===== config.mk =====
export PLATFORM = asap7
export DESIGN_NAME = io_stream_write_array
export DESIGN_NICKNAME = d
export VERILOG_FILES = /design/src/rtl/io_stream_write_array.sv
export SDC_FILE = /design/constraint.sdc
export NUM_CORES = 1
export LEC_CHECK = 0
export BUFFER_PORTS_ARGS = -buffer_cell BUFx2_ASAP7_75t_R
export CORE_MARGIN = 1.5
export CORE_UTILIZATION = 30
export CORNER = TC
export DETAILED_ROUTE_END_ITERATION = 10
export SETUP_SLACK_MARGIN = 10.0
export SLEW_MARGIN = 25
export SYNTH_ARGS = -nofsm -noshare
export SYNTH_HDL_FRONTEND = slang
export SYNTH_SLANG_ARGS = --single-unit

===== constraint.sdc =====
# times in ps, capacitances in fF
create_clock -name clk -period 317 [get_ports clk]
set_input_delay 15.85 -clock clk [delete_from_list [all_inputs] [get_ports clk]]
set_output_delay 15.85 -clock clk [all_outputs]
set_load 1 [all_outputs]

===== src/rtl/io_stream_write_array.sv =====
`default_nettype none
// ============================================================================
// Module   : io_stream_write_array
// Purpose  : Streams a contiguous array region out, one word per cycle,
//            through a 2-entry FIFO that absorbs read latency and backpressure.
// Revision : 1.0  initial release
// ============================================================================
module io_stream_write_array #(
    parameter int intN  = 8,
    parameter int addrN = 8
) (
    input  logic             clk,
    input  logic             nrst,
    input  logic             in_valid,
    output logic             in_ready,
    output logic             out_valid,
    input  logic             out_ready,
    input  logic [addrN-1:0] base,
    input  logic [addrN:0]   len,
    output logic [addrN-1:0] arr_addr,
    output logic             arr_we,
    output logic [intN-1:0]  arr_di,
    output logic             arr_valid,
    input  logic             arr_ready,
    input  logic [intN-1:0]  arr_do,
    output logic [intN-1:0]  sOut,
    output logic             sOut_valid,
    input  logic             sOut_ready
);

    typedef enum logic [1:0] {
        S_IDLE = 2'd0,
        S_RUN  = 2'd1,
        S_DONE = 2'd2
    } state_t;

    state_t            r_state;
    state_t            w_state_next;

    logic [addrN-1:0]  r_addr;
    logic [addrN:0]    r_remaining;
    logic [addrN:0]    r_len;
    logic [addrN:0]    r_sent;
    logic              r_inflight;

    logic [intN-1:0]   r_mem [0:1];
    logic              r_wr_ptr;
    logic              r_rd_ptr;
    logic [1:0]        r_count;

    logic              w_push;
    logic              w_pop;
    logic              w_start;
    logic              w_issue;
    logic              w_accept;
    logic [2:0]        w_used;
    logic [2:0]        w_cap;
    logic [addrN:0]    w_sent_inc;

    assign w_start    = (r_state == S_IDLE) && in_valid;
    assign w_push     = r_inflight;
    assign sOut_valid = (r_count != 2'd0);
    assign sOut       = r_mem[r_rd_ptr];
    assign w_pop      = sOut_valid && sOut_ready;
    assign w_sent_inc = r_sent + {{addrN{1'b0}}, 1'b1};

    // A beat leaving the FIFO this cycle frees its slot for a read issued now,
    // which is what sustains one element per cycle.
    assign w_used   = {1'b0, r_count} + {2'b00, r_inflight};
    assign w_cap    = 3'd2 + {2'b00, w_pop};
    assign w_issue  = (r_state == S_RUN) && (r_remaining != '0) && (w_used < w_cap);
    assign w_accept = w_issue && arr_ready;

    assign arr_valid = w_issue;
    assign arr_addr  = r_addr;
    assign arr_we    = 1'b0;
    assign arr_di    = '0;
    assign in_ready  = (r_state == S_IDLE);
    assign out_valid = (r_state == S_DONE);

    always_comb begin
        w_state_next = r_state;
        case (r_state)
            S_IDLE: if (in_valid) w_state_next = (len == '0) ? S_DONE : S_RUN;
            S_RUN:  if (w_pop && (w_sent_inc == r_len)) w_state_next = S_DONE;
            S_DONE: if (out_ready) w_state_next = S_IDLE;
            default: w_state_next = S_IDLE;
        endcase
    end

    always_ff @(posedge clk or negedge nrst) begin
        if (!nrst) begin
            r_state <= S_IDLE;
        end else begin
            r_state <= w_state_next;
        end
    end

    always_ff @(posedge clk or negedge nrst) begin
        if (!nrst) begin
            r_addr      <= '0;
            r_remaining <= '0;
            r_len       <= '0;
            r_sent      <= '0;
            r_inflight  <= 1'b0;
        end else begin
            r_inflight <= w_accept;
            if (w_start) begin
                r_addr      <= base;
                r_remaining <= len;
                r_len       <= len;
                r_sent      <= '0;
            end else begin
                if (w_accept) begin
                    r_addr      <= r_addr + {{(addrN-1){1'b0}}, 1'b1};
                    r_remaining <= r_remaining - {{addrN{1'b0}}, 1'b1};
                end
                if (w_pop) begin
                    r_sent <= w_sent_inc;
                end
            end
        end
    end

    // Read data returns exactly one cycle after acceptance, straight into the tail.
    always_ff @(posedge clk or negedge nrst) begin
        if (!nrst) begin
            for (int i = 0; i < 2; i++) begin
                r_mem[i] <= '0;
            end
            r_wr_ptr <= 1'b0;
            r_rd_ptr <= 1'b0;
            r_count  <= 2'd0;
        end else begin
            if (w_push) begin
                r_mem[r_wr_ptr] <= arr_do;
                r_wr_ptr        <= ~r_wr_ptr;
            end
            if (w_pop) begin
                r_rd_ptr <= ~r_rd_ptr;
            end
            case ({w_push, w_pop})
                2'b10:   r_count <= r_count + 2'd1;
                2'b01:   r_count <= r_count - 2'd1;
                default: r_count <= r_count;
            endcase
        end
    end

    a_no_overflow: assert property (@(posedge clk) disable iff (!nrst)
        !(w_push && !w_pop && (r_count == 2'd2)));

endmodule
`default_nettype wire


Word level (Yosys, flattened, before mapping)
Index checks and enable logic that the tools add are counted.

Add/sub/neg operators: 7. Multiply operators: 0. Divide/modulo/power cells: 0. $lt $le $gt $ge: 4. Eq/ne operators: 8. Shift-type cells: 0. Multiplexer cells: 18. Bitwise logic cells: 4. Reduce and logical (&&, ||, !) cells: 15.

Operator list (count): 2-to-1 mux 8 bit (6); 2-to-1 mux 9 bit (4); bitwise mux 16 bit (1); adder 9 x 1 -> 9 bit (second input constant) (1); equality test 9 bit (1); zero test 9 bit (1); nonzero test 9 bit (1); subtractor 9 x 1 -> 9 bit (second input constant) (1); adder 8 x 1 -> 8 bit (second input constant) (1); demux 8 bit (select 1 bit) (1); 2-to-1 mux 2 bit (4); nonzero test 2 bit (4); logical AND 1 bit (7); one-hot mux 2 bit (3 select lines) (1); equality test 2 x 1 -> 1 bit (second input constant) (2); equality test 2 bit (second input constant) (2); greater-or-equal comparator 2 bit (second input constant) (2); != test 2 x 1 -> 1 bit (second input constant) (2); NOT 1 -> 2 bit (2); one-hot mux 2 bit (2 select lines) (1); adder 2 x 1 -> 3 bit (1); adder 2 x 1 -> 3 bit (first input constant) (1); < comparator 3 bit (1); AND reduction 3 bit (1); 6 further kinds (7).

Bits in registers: 58. Bits in latches: 0. Memory bits (writable): 0. Bits in read-only memories: 0. Input bits: 31. Logic and storage cells: 67. Memories: 0.

Depth between registers and ports, before layout
Gate-level depths: netlist of the first run.

Word-level depth: 8. Depth in mapped cells: 8. Gate-level depth less buffers: 7.

Worst setup path before layout of the first run
Ideal clock, no wire load.

Path type: reg2reg. Start point: reg r_sent[1]. End point: reg r_state[0]. Arrival time: 318.5 ps. Path slack: -10.2 ps. Cell stages (with the launch flop): 8. Buffers on the path: 1. Clock period less this slack: 327.2 ps. Path through: DFFASRHQNx1 OR4x1 BUFx6f OR4x2 XNOR2x1 AOI22x1 OR5x1 AO32x2.

Word-level cells in the longest chain between the ends: 5.

RTL lines: start: declaration (line 43) `logic [addrN:0] r_sent;`; start signal: assignment (line 119) `r_sent <= w_sent_inc;`; adder 9 x 1 -> 9 bit (line 65) `assign w_sent_inc = r_sent + {{addrN{1'b0}}, 1'b1};`; equality test 9 bit (line 85) `S_RUN: if (w_pop && (w_sent_inc == r_len)) w_state_next = S_DONE;`; logical AND 1 bit (line 85); != test 2 x 1 -> 1 bit (no source line); AND reduction 3 bit (no source line); end signal: assignment (line 95) `r_state <= w_state_next;`; end: declaration (line 37) `state_t r_state;`.

Every way passes these cells. A chain may end at the register's enable or synchronous reset.

Worst setup path after layout of the first run
Start point: reg r_state[0]. End point: reg r_addr[2] (netlist: arr_addr[2]).

Word-level cells in the longest chain between the ends: 5.

RTL lines: equality test 2 x 1 -> 1 bit (line 71) `assign w_issue = (r_state == S_RUN) && (r_remaining != '0) && (w_used < w_cap);`; logical AND 1 bit (2 in series) (line 71); logical AND 1 bit (line 72) `assign w_accept = w_issue && arr_ready;`; nonzero test 2 bit (no source line); end signal: assignment (line 109) `r_addr <= base;`; end signal: assignment (line 115) `r_addr <= r_addr + {{(addrN-1){1'b0}}, 1'b1};`; end: declaration (line 40) `logic [addrN-1:0] r_addr;`.

Parallel ways exist; a longest one is shown, timed or not.

==> flow_metrics.tcl, run 1 <==
set metrics [dict create \
    cp_num_cells 7 \
    drtPass1Iterations 4 \
    cts_num_sinks 58 \
    grt.total_usage 0.0491 \
    viasPerCell 5.68 \
    timing.fmax_mhz 3280 \
    coreArea_sq_um 156 \
    p_sw_mw 0.452 \
    p_int_mw 0.858 \
    clockBufferDepth 2 \
    critPathBufInv 2 \
    min_from "base[0]" \
    hold_path_depth 4 \
    maxSlewViolCount 0 \
    rsz0062_at_grt "yes" \
    r2r_start "r_state[0]$_DFFE_PN0P_" \
    final-hold-violation-count 0 \
    hold_class "in -> reg" \
    finalSetupViolations 0 \
    ant_nets 0 \
    nNetsFinal 533 \
    fin_setup_tns_ps 0 \
    synth-seq-area-share 0.461 \
    initial_core_util 0.305 \
    die_h_um 15.6 \
    insertedDiodeCount 0 \
    final_util 0.399 \
    numCtsBuffers 9 \
    worst_ep_arrival_time_ps 349 \
    p_comb_frac 0.515 \
    ctsRootBufferMaster "BUFx4" \
    htreeDepth 3 \
    dieArea_sq_um 244 \
    clk_latency_ps 62 \
    grt_pass1_wl_um 1560 \
    port_buffers 50 \
    pre_cts_ws_ps 3.18 \
    path_cells "INVx1 -> NAND2x1 -> OR4x2 -> BUFx3 -> OR3x1 -> XNOR2x2 -> AO21x1" \
    status "finished, final reports clean" \
    drc_errors 0 \
    slew_headroom 0.526 \
    p_seq_frac 0.340 \
    swShare 0.345 \
    critPathCaptureType "flip-flop" \
    worstMarginPinSlew_ps 152 \
    place.detailed.hpwl_um 681 \
    pwr-share-clk 0.146 \
    ys_ff_latch 58 \
    start_kind "flip-flop" \
    period_share 0.962 \
    whs_ps 5.54 \
    synth_warnings 1 \
    drt-initial-drc-count 73 \
    dieWidth_um 15.6 \
    leakagePower_nw 42.6 \
    fillers 761 \
    r2r-end "arr_addr[2]$_DFFE_PN0P_" \
    vias 3401 \
    min_period_ps 305 \
    synth_cells 331 \
    maxCapViolCount 0 \
    area_growth_pct 30.9 \
    wl_per_cell_um 1.60 \
    grt_pass1_vias 3292 \
    path_class "reg -> reg" \
    power.density_mw_per_mm2 21000 \
    drive_above_1_share 0.408 \
    routed_wirelength_um 957 \
    cpMaxStageDelayCell "DFFASRHQNx1" \
    peakVddDrop_mv 3.76 \
    r2r_cells 7 \
    worstPathRequired_ps 361 \
    clk_pin_slew_ps 20 \
    synth_async_sr_flop_share 1.00 \
    crit_family "simple AND/OR/NAND/NOR gates" \
    synth_flop_cell "DFFASRHQNx1" \
    placedCellCount 532 \
    grt_max_degree 32 \
    ios 60 \
    cts_tree "done" \
    worst_slack_ps 12.1 \
    fin_skew_ps 3.66 \
    synth_cell_types 33 \
    gp_congestion 0.540 \
    reg2reg_slack_ps 12 \
    critPathMaxStageDelay_ps 68 \
    critPathMaxFanout 10 \
    grt_overflow 0 \
    synth_area_per_cell_sq_um 0.144 \
    syn_area_sq_um 47.7 \
    num_rows 46 \
    final_cells 599 \
    whs_endpoint "arr_addr[0]$_DFFE_PN0P_" \
]
routing by layer:
layer  track usage  vias to the layer above  routed length (um)
M1               -                     1351                   -
M2           0.106                     1865                 385
M3          0.0963                      158                 459
M4          0.0277                       27                  91
M5          0.0101                        0                  21
M6               0                        0                   0
M7               0                        -                   0
logic make-up (layout without fill, tap and decap cells):
logic type / Yosys count / after routing / synth area share
and+or+nand+nor: 113 / 113 / 0.216
AOI/OAI and AO/OA: 73 / 73 / 0.153
DFF: 58 / 58 / 0.461
buffers and inverters: 57 / 168 / 0.0740
xor gates and xnor gates: 28 / 28 / 0.0951
other: 2 / 67 / 0.00183
synthesized netlist by cell type (5+ instances only):
cell,instances,area (sq um)
INVx1,29,1.27
XOR2x2,10,1.60
DFFASRHQNx1,58,22.0
OR3x1,14,1.22
OA21x2,12,1.22
NAND2x1,16,1.40
OAI21x1,8,0.933
OR4x1,6,0.612
AND3x1,17,1.49
NOR2x1,30,2.62
AND2x2,17,1.49
XNOR2x2,15,2.41
BUFx2,23,1.68
AO21x1,43,3.76
OR2x2,5,0.437
per-stage QoR:
stage	power (mW)	instance area [sq um]
2_1_floorplan	0.982	50.5
4_1_cts	1.31	62.1
3_5_place_dp	1.11	56.6
3_3_place_gp	1.10	56.6
5_1_grt	1.37	62.4
6_report	1.31	62.4
cell type report:
cell class                      count  area, sq um  share of cell area
Clock buffer                       16         2.00              0.0320
Tap cell                           92         2.68              0.0430
Multi-Input combinational cell    214         22.1               0.354
Inverter                           30         1.33              0.0213
Sequential cell                    58         22.0               0.352
Timing Repair Buffer              122         9.37               0.150
Tie cell                           67         2.93              0.0470
power groups by stage:
stage / Sequential [mW] / Clock [mW] / Combinational [mW]
after floorplan: 0.442 / 0 / 0.540
after global placement: 0.449 / 0 / 0.652
after detailed placement: 0.451 / 0 / 0.660
after CTS: 0.447 / 0.194 / 0.673
after global routing: 0.453 / 0.203 / 0.711
final: 0.445 / 0.191 / 0.674
how the worst max path moves through the flow:
| stage | start | to | slack [ps] |
|---|---|---|---|
| floorplan | r_sent[1]$_DFFE_PN0P_ | r_state[0]$_DFFE_PN0P_ | 4 |
| global route | r_sent[1]$_DFFE_PN0P_ | r_state[0]$_DFFE_PN0P_ | 5 |
| global placement | r_sent[2]$_DFFE_PN0P_ | r_state[0]$_DFFE_PN0P_ | 9 |
| CTS | r_remaining[1]$_DFFE_PN0P_ | arr_addr[2]$_DFFE_PN0P_ | 10 |
| finish | r_state[0]$_DFFE_PN0P_ | arr_addr[2]$_DFFE_PN0P_ | 12 |
| detailed placement | r_sent[2]$_DFFE_PN0P_ | r_state[0]$_DFFE_PN0P_ | 3 |
worst min-delay path, delay by kind of cell:
family / cells / cell delay, ps
AO/OA/AOI/OAI: 1 / 17
buffers and inverters: 2 / 32
AND/OR/NAND/NOR: 1 / 18
repair_timing:
action / in CTS / in global routing
hold endpoints to repair: 77 / 0
pin swaps: 1 / 1
resized for setup: 1 / 1
hold buffers: 47 / 0
setup endpoints to repair: 1 / 4
setup buffers: 1 / 3
registers in the layout, summed over array words and instances (netlist names):
| signal | flops |
|---|---|
| arr_addr | 8 |
| r_wr_ptr | 1 |
| r_rd_ptr | 1 |
| r_len | 9 |
| r_remaining | 9 |
| r_sent | 9 |
| r_inflight | 1 |
| r_mem | 16 |
| r_count | 2 |
| r_state | 2 |
placed cells by master, fill, tap and decap left out, drive strengths merged:
| cell type | instances |
|---|---|
| OR4 | 8 |
| AND2 | 17 |
| AOI22 | 2 |
| AO32 | 1 |
| OA21 | 12 |
| NOR2 | 30 |
| INV | 30 |
| DFFASRHQN | 58 |
| AO21 | 43 |
| AOI21 | 1 |
| AND3 | 17 |
| OR2 | 5 |
| OA211 | 3 |
| NAND3 | 2 |
| OAI21 | 8 |
| AND5 | 1 |
| TIELO | 9 |
| AND4 | 1 |
| AO22 | 1 |
| OR5 | 2 |
| AO221 | 1 |
| AOI211 | 1 |
| TIEHI | 58 |
| OR3 | 14 |
| XNOR2 | 18 |
| XOR2 | 10 |
| BUF | 138 |
| NAND2 | 16 |
Power figures use the tool's default switching activity.
==> run 2: changes to the inputs <==
--- a/config.mk
+++ b/config.mk
@@ -5,6 +5,7 @@
 export SDC_FILE = /design/constraint.sdc
 export NUM_CORES = 1
 export LEC_CHECK = 0
+export ABC_CLOCK_PERIOD_IN_PS = 317
 export BUFFER_PORTS_ARGS = -buffer_cell BUFx2_ASAP7_75t_R
 export CORE_MARGIN = 1.5
 export CORE_UTILIZATION = 30
==> constraint.sdc (replaced) <==
# times in ps, capacitances in fF
create_clock -name clk -period 317 [get_ports clk]
set_input_delay 79.25 -clock clk [delete_from_list [all_inputs] [get_ports clk]]
set_output_delay 79.25 -clock clk [all_outputs]
set_load 1 [all_outputs]
==> run 2 against run 1 <==
Net effect: the flow now finishes with violations (setup timing); count of clock-buffer cells in the layout unchanged; utilization down 1.9 points; cell area decreased by 4.7%; critical path type is now reg -> out; critical endpoint is now arr_valid.
==> flow_metrics.tcl, run 2 (same netlist as run 1, synthesis figures left out) <==
set metrics [dict create \
    port_buffers 50 \
    worst_ep_arrival_time_ps 243 \
    drc_errors 0 \
    clockBufferDepth 2 \
    maxCapViolCount 0 \
    maxSlewViolCount 0 \
    cts_tree "done" \
    coreArea_sq_um 156 \
    numCtsBuffers 9 \
    drt-initial-drc-count 60 \
    critPathMaxFanout 2 \
    num_rows 46 \
    largest_register_ffs 16 \
    grt_pass1_vias 3042 \
    grt_max_degree 59 \
    worst_slack_ps -4.87 \
    initial_core_util 0.305 \
    rsz0062_at_grt "yes" \
    ctsRootBufferMaster "BUFx4" \
    vias 3156 \
    start_kind "flip-flop" \
    routed_wirelength_um 887 \
    crit_family "simple AND/OR/NAND/NOR gates" \
    period_share 1.02 \
    hold_buffers 0 \
    fillers 774 \
    reg2reg_slack_ps 11 \
    whs_ps 33.5 \
    grt.total_usage 0.0460 \
    final_util 0.381 \
    nNetsFinal 489 \
    path_class "reg -> out" \
    htreeDepth 3 \
    drive_above_1_share 0.354 \
    final_area_sq_um 59.5 \
    min_period_ps 322 \
    wl_per_cell_um 1.60 \
    r2r_start "r_sent[3]$_DFFE_PN0P_" \
    cts_num_sinks 58 \
    grt_overflow 0 \
    final-hold-violation-count 0 \
    critPathBufInv 2 \
    final_cell_mix "58 x DFFASRHQNx1, 58 x TIEHIx1, 52 x BUFx2, 43 x AO21x1, 30 x NOR2x1" \
    leakagePower_nw 39.7 \
    worstPathRequired_ps 238 \
    dieArea_sq_um 244 \
    drtPass1Iterations 3 \
    total_power_mw 1.31 \
    insertedDiodeCount 0 \
    power.density_mw_per_mm2 22000 \
    fin_skew_ps 4.00 \
    ios 60 \
    dieWidth_um 15.6 \
    path_cells "AND3x1 -> AND5x2 -> OR3x1 -> INVx1 -> BUFx3" \
    regMostFlops "r_mem" \
    critPathCaptureType "output port" \
    critPathMaxStageDelay_ps 64 \
    r2r_cells 6 \
    ant_nets 0 \
    place.detailed.hpwl_um 659 \
    cpMaxStageDelayCell "DFFASRHQNx1" \
    finalSetupViolations 1 \
    slew_headroom 0.566 \
    grt_pass1_wl_um 1480 \
    area_growth_pct 24.8 \
    r2r-end "r_state[0]$_DFFE_PN0P_" \
    placed_area_sq_um 57.0 \
    status "finished with violations" \
    die_h_um 15.6 \
    hold_class "in -> async" \
    timing.fmax_mhz 3110 \
    violations "setup timing" \
    clk_latency_ps 61 \
    peakVddDrop_mv 3.99 \
    clk_pin_slew_ps 19 \
    viasPerCell 5.69 \
    worstMarginPinSlew_ps 139 \
    gp_congestion 0.526 \
]
==> run 2: cell count changes in the layout (fill, tap and decap cells not counted) <==
cell / delta
BUFx4f: +1
BUFx3: +3
BUFx2: -47
BUFx10: +1
AND5x2: +1
BUFx8: -2
AND5x1: -1
AND3x2: -1
AND3x4: +1
==> run 2: layout make-up <==
type	instances	area [sq um]	area share
tie cells	67	2.93	0.0493
multi-input cells	214	22.4	0.376
well taps	92	2.68	0.0451
repair buffers	78	6.25	0.105
clock buffers	16	1.92	0.0323
flip-flops and latches	58	22.0	0.370
inverters	30	1.33	0.0223
==> run 2: power breakdown <==
group | switching, mW | leakage (nW) | total (mW) | internal, mW
combinational | 0.295 | 27.4 | 0.690 | 0.395
clock | 0.0758 | 2.44 | 0.186 | 0.110
sequential | 0.0811 | 9.84 | 0.435 | 0.354
total | 0.452 | 39.7 | 1.31 | 0.859
==> run 2: how the worst max path moves through the flow <==
stage                               startpoint                       to  depth (start not counted)
finish              r_remaining[5]$_DFFE_PN0P_                arr_valid                          5
global route        r_remaining[5]$_DFFE_PN0P_                arr_valid                          5
CTS                 r_remaining[5]$_DFFE_PN0P_                arr_valid                          5
detailed placement                  sOut_ready  arr_addr[2]$_DFFE_PN0P_                          8
global placement                    sOut_ready  arr_addr[2]$_DFFE_PN0P_                          8
floorplan                r_sent[1]$_DFFE_PN0P_   r_state[0]$_DFFE_PN0P_                          7
==> run 2: per-layer routing <==
metal / routed length [um] / vias up / track usage
M3: 404 / 132 / 0.0851
M1: - / 1265 / -
M4: 76 / 29 / 0.0237
M5: 27 / 0 / 0.0123
M6: 0 / 0 / 0
M7: 0 / - / 0
M2: 378 / 1730 / 0.105
==> run 2: per-stage QoR <==
step	TNS (ps)	setup WS, ps	std cells
2_1_floorplan	0	3.75	396
3_3_place_gp	-2.75	-1.52	536
3_5_place_dp	-13.1	-6.77	536
4_1_cts	-6.78	-6.78	553
5_1_grt	-13.6	-13.6	555
6_report	-4.87	-4.87	555
==> run 2: repair_timing <==
| action | 4_1_cts | 5_1_grt |
|---|---|---|
| pin swaps | 4 | 3 |
| setup endpoints to repair | 2 | 8 |
| gates resized for setup | 5 | 1 |
| setup buffers | 1 | 2 |
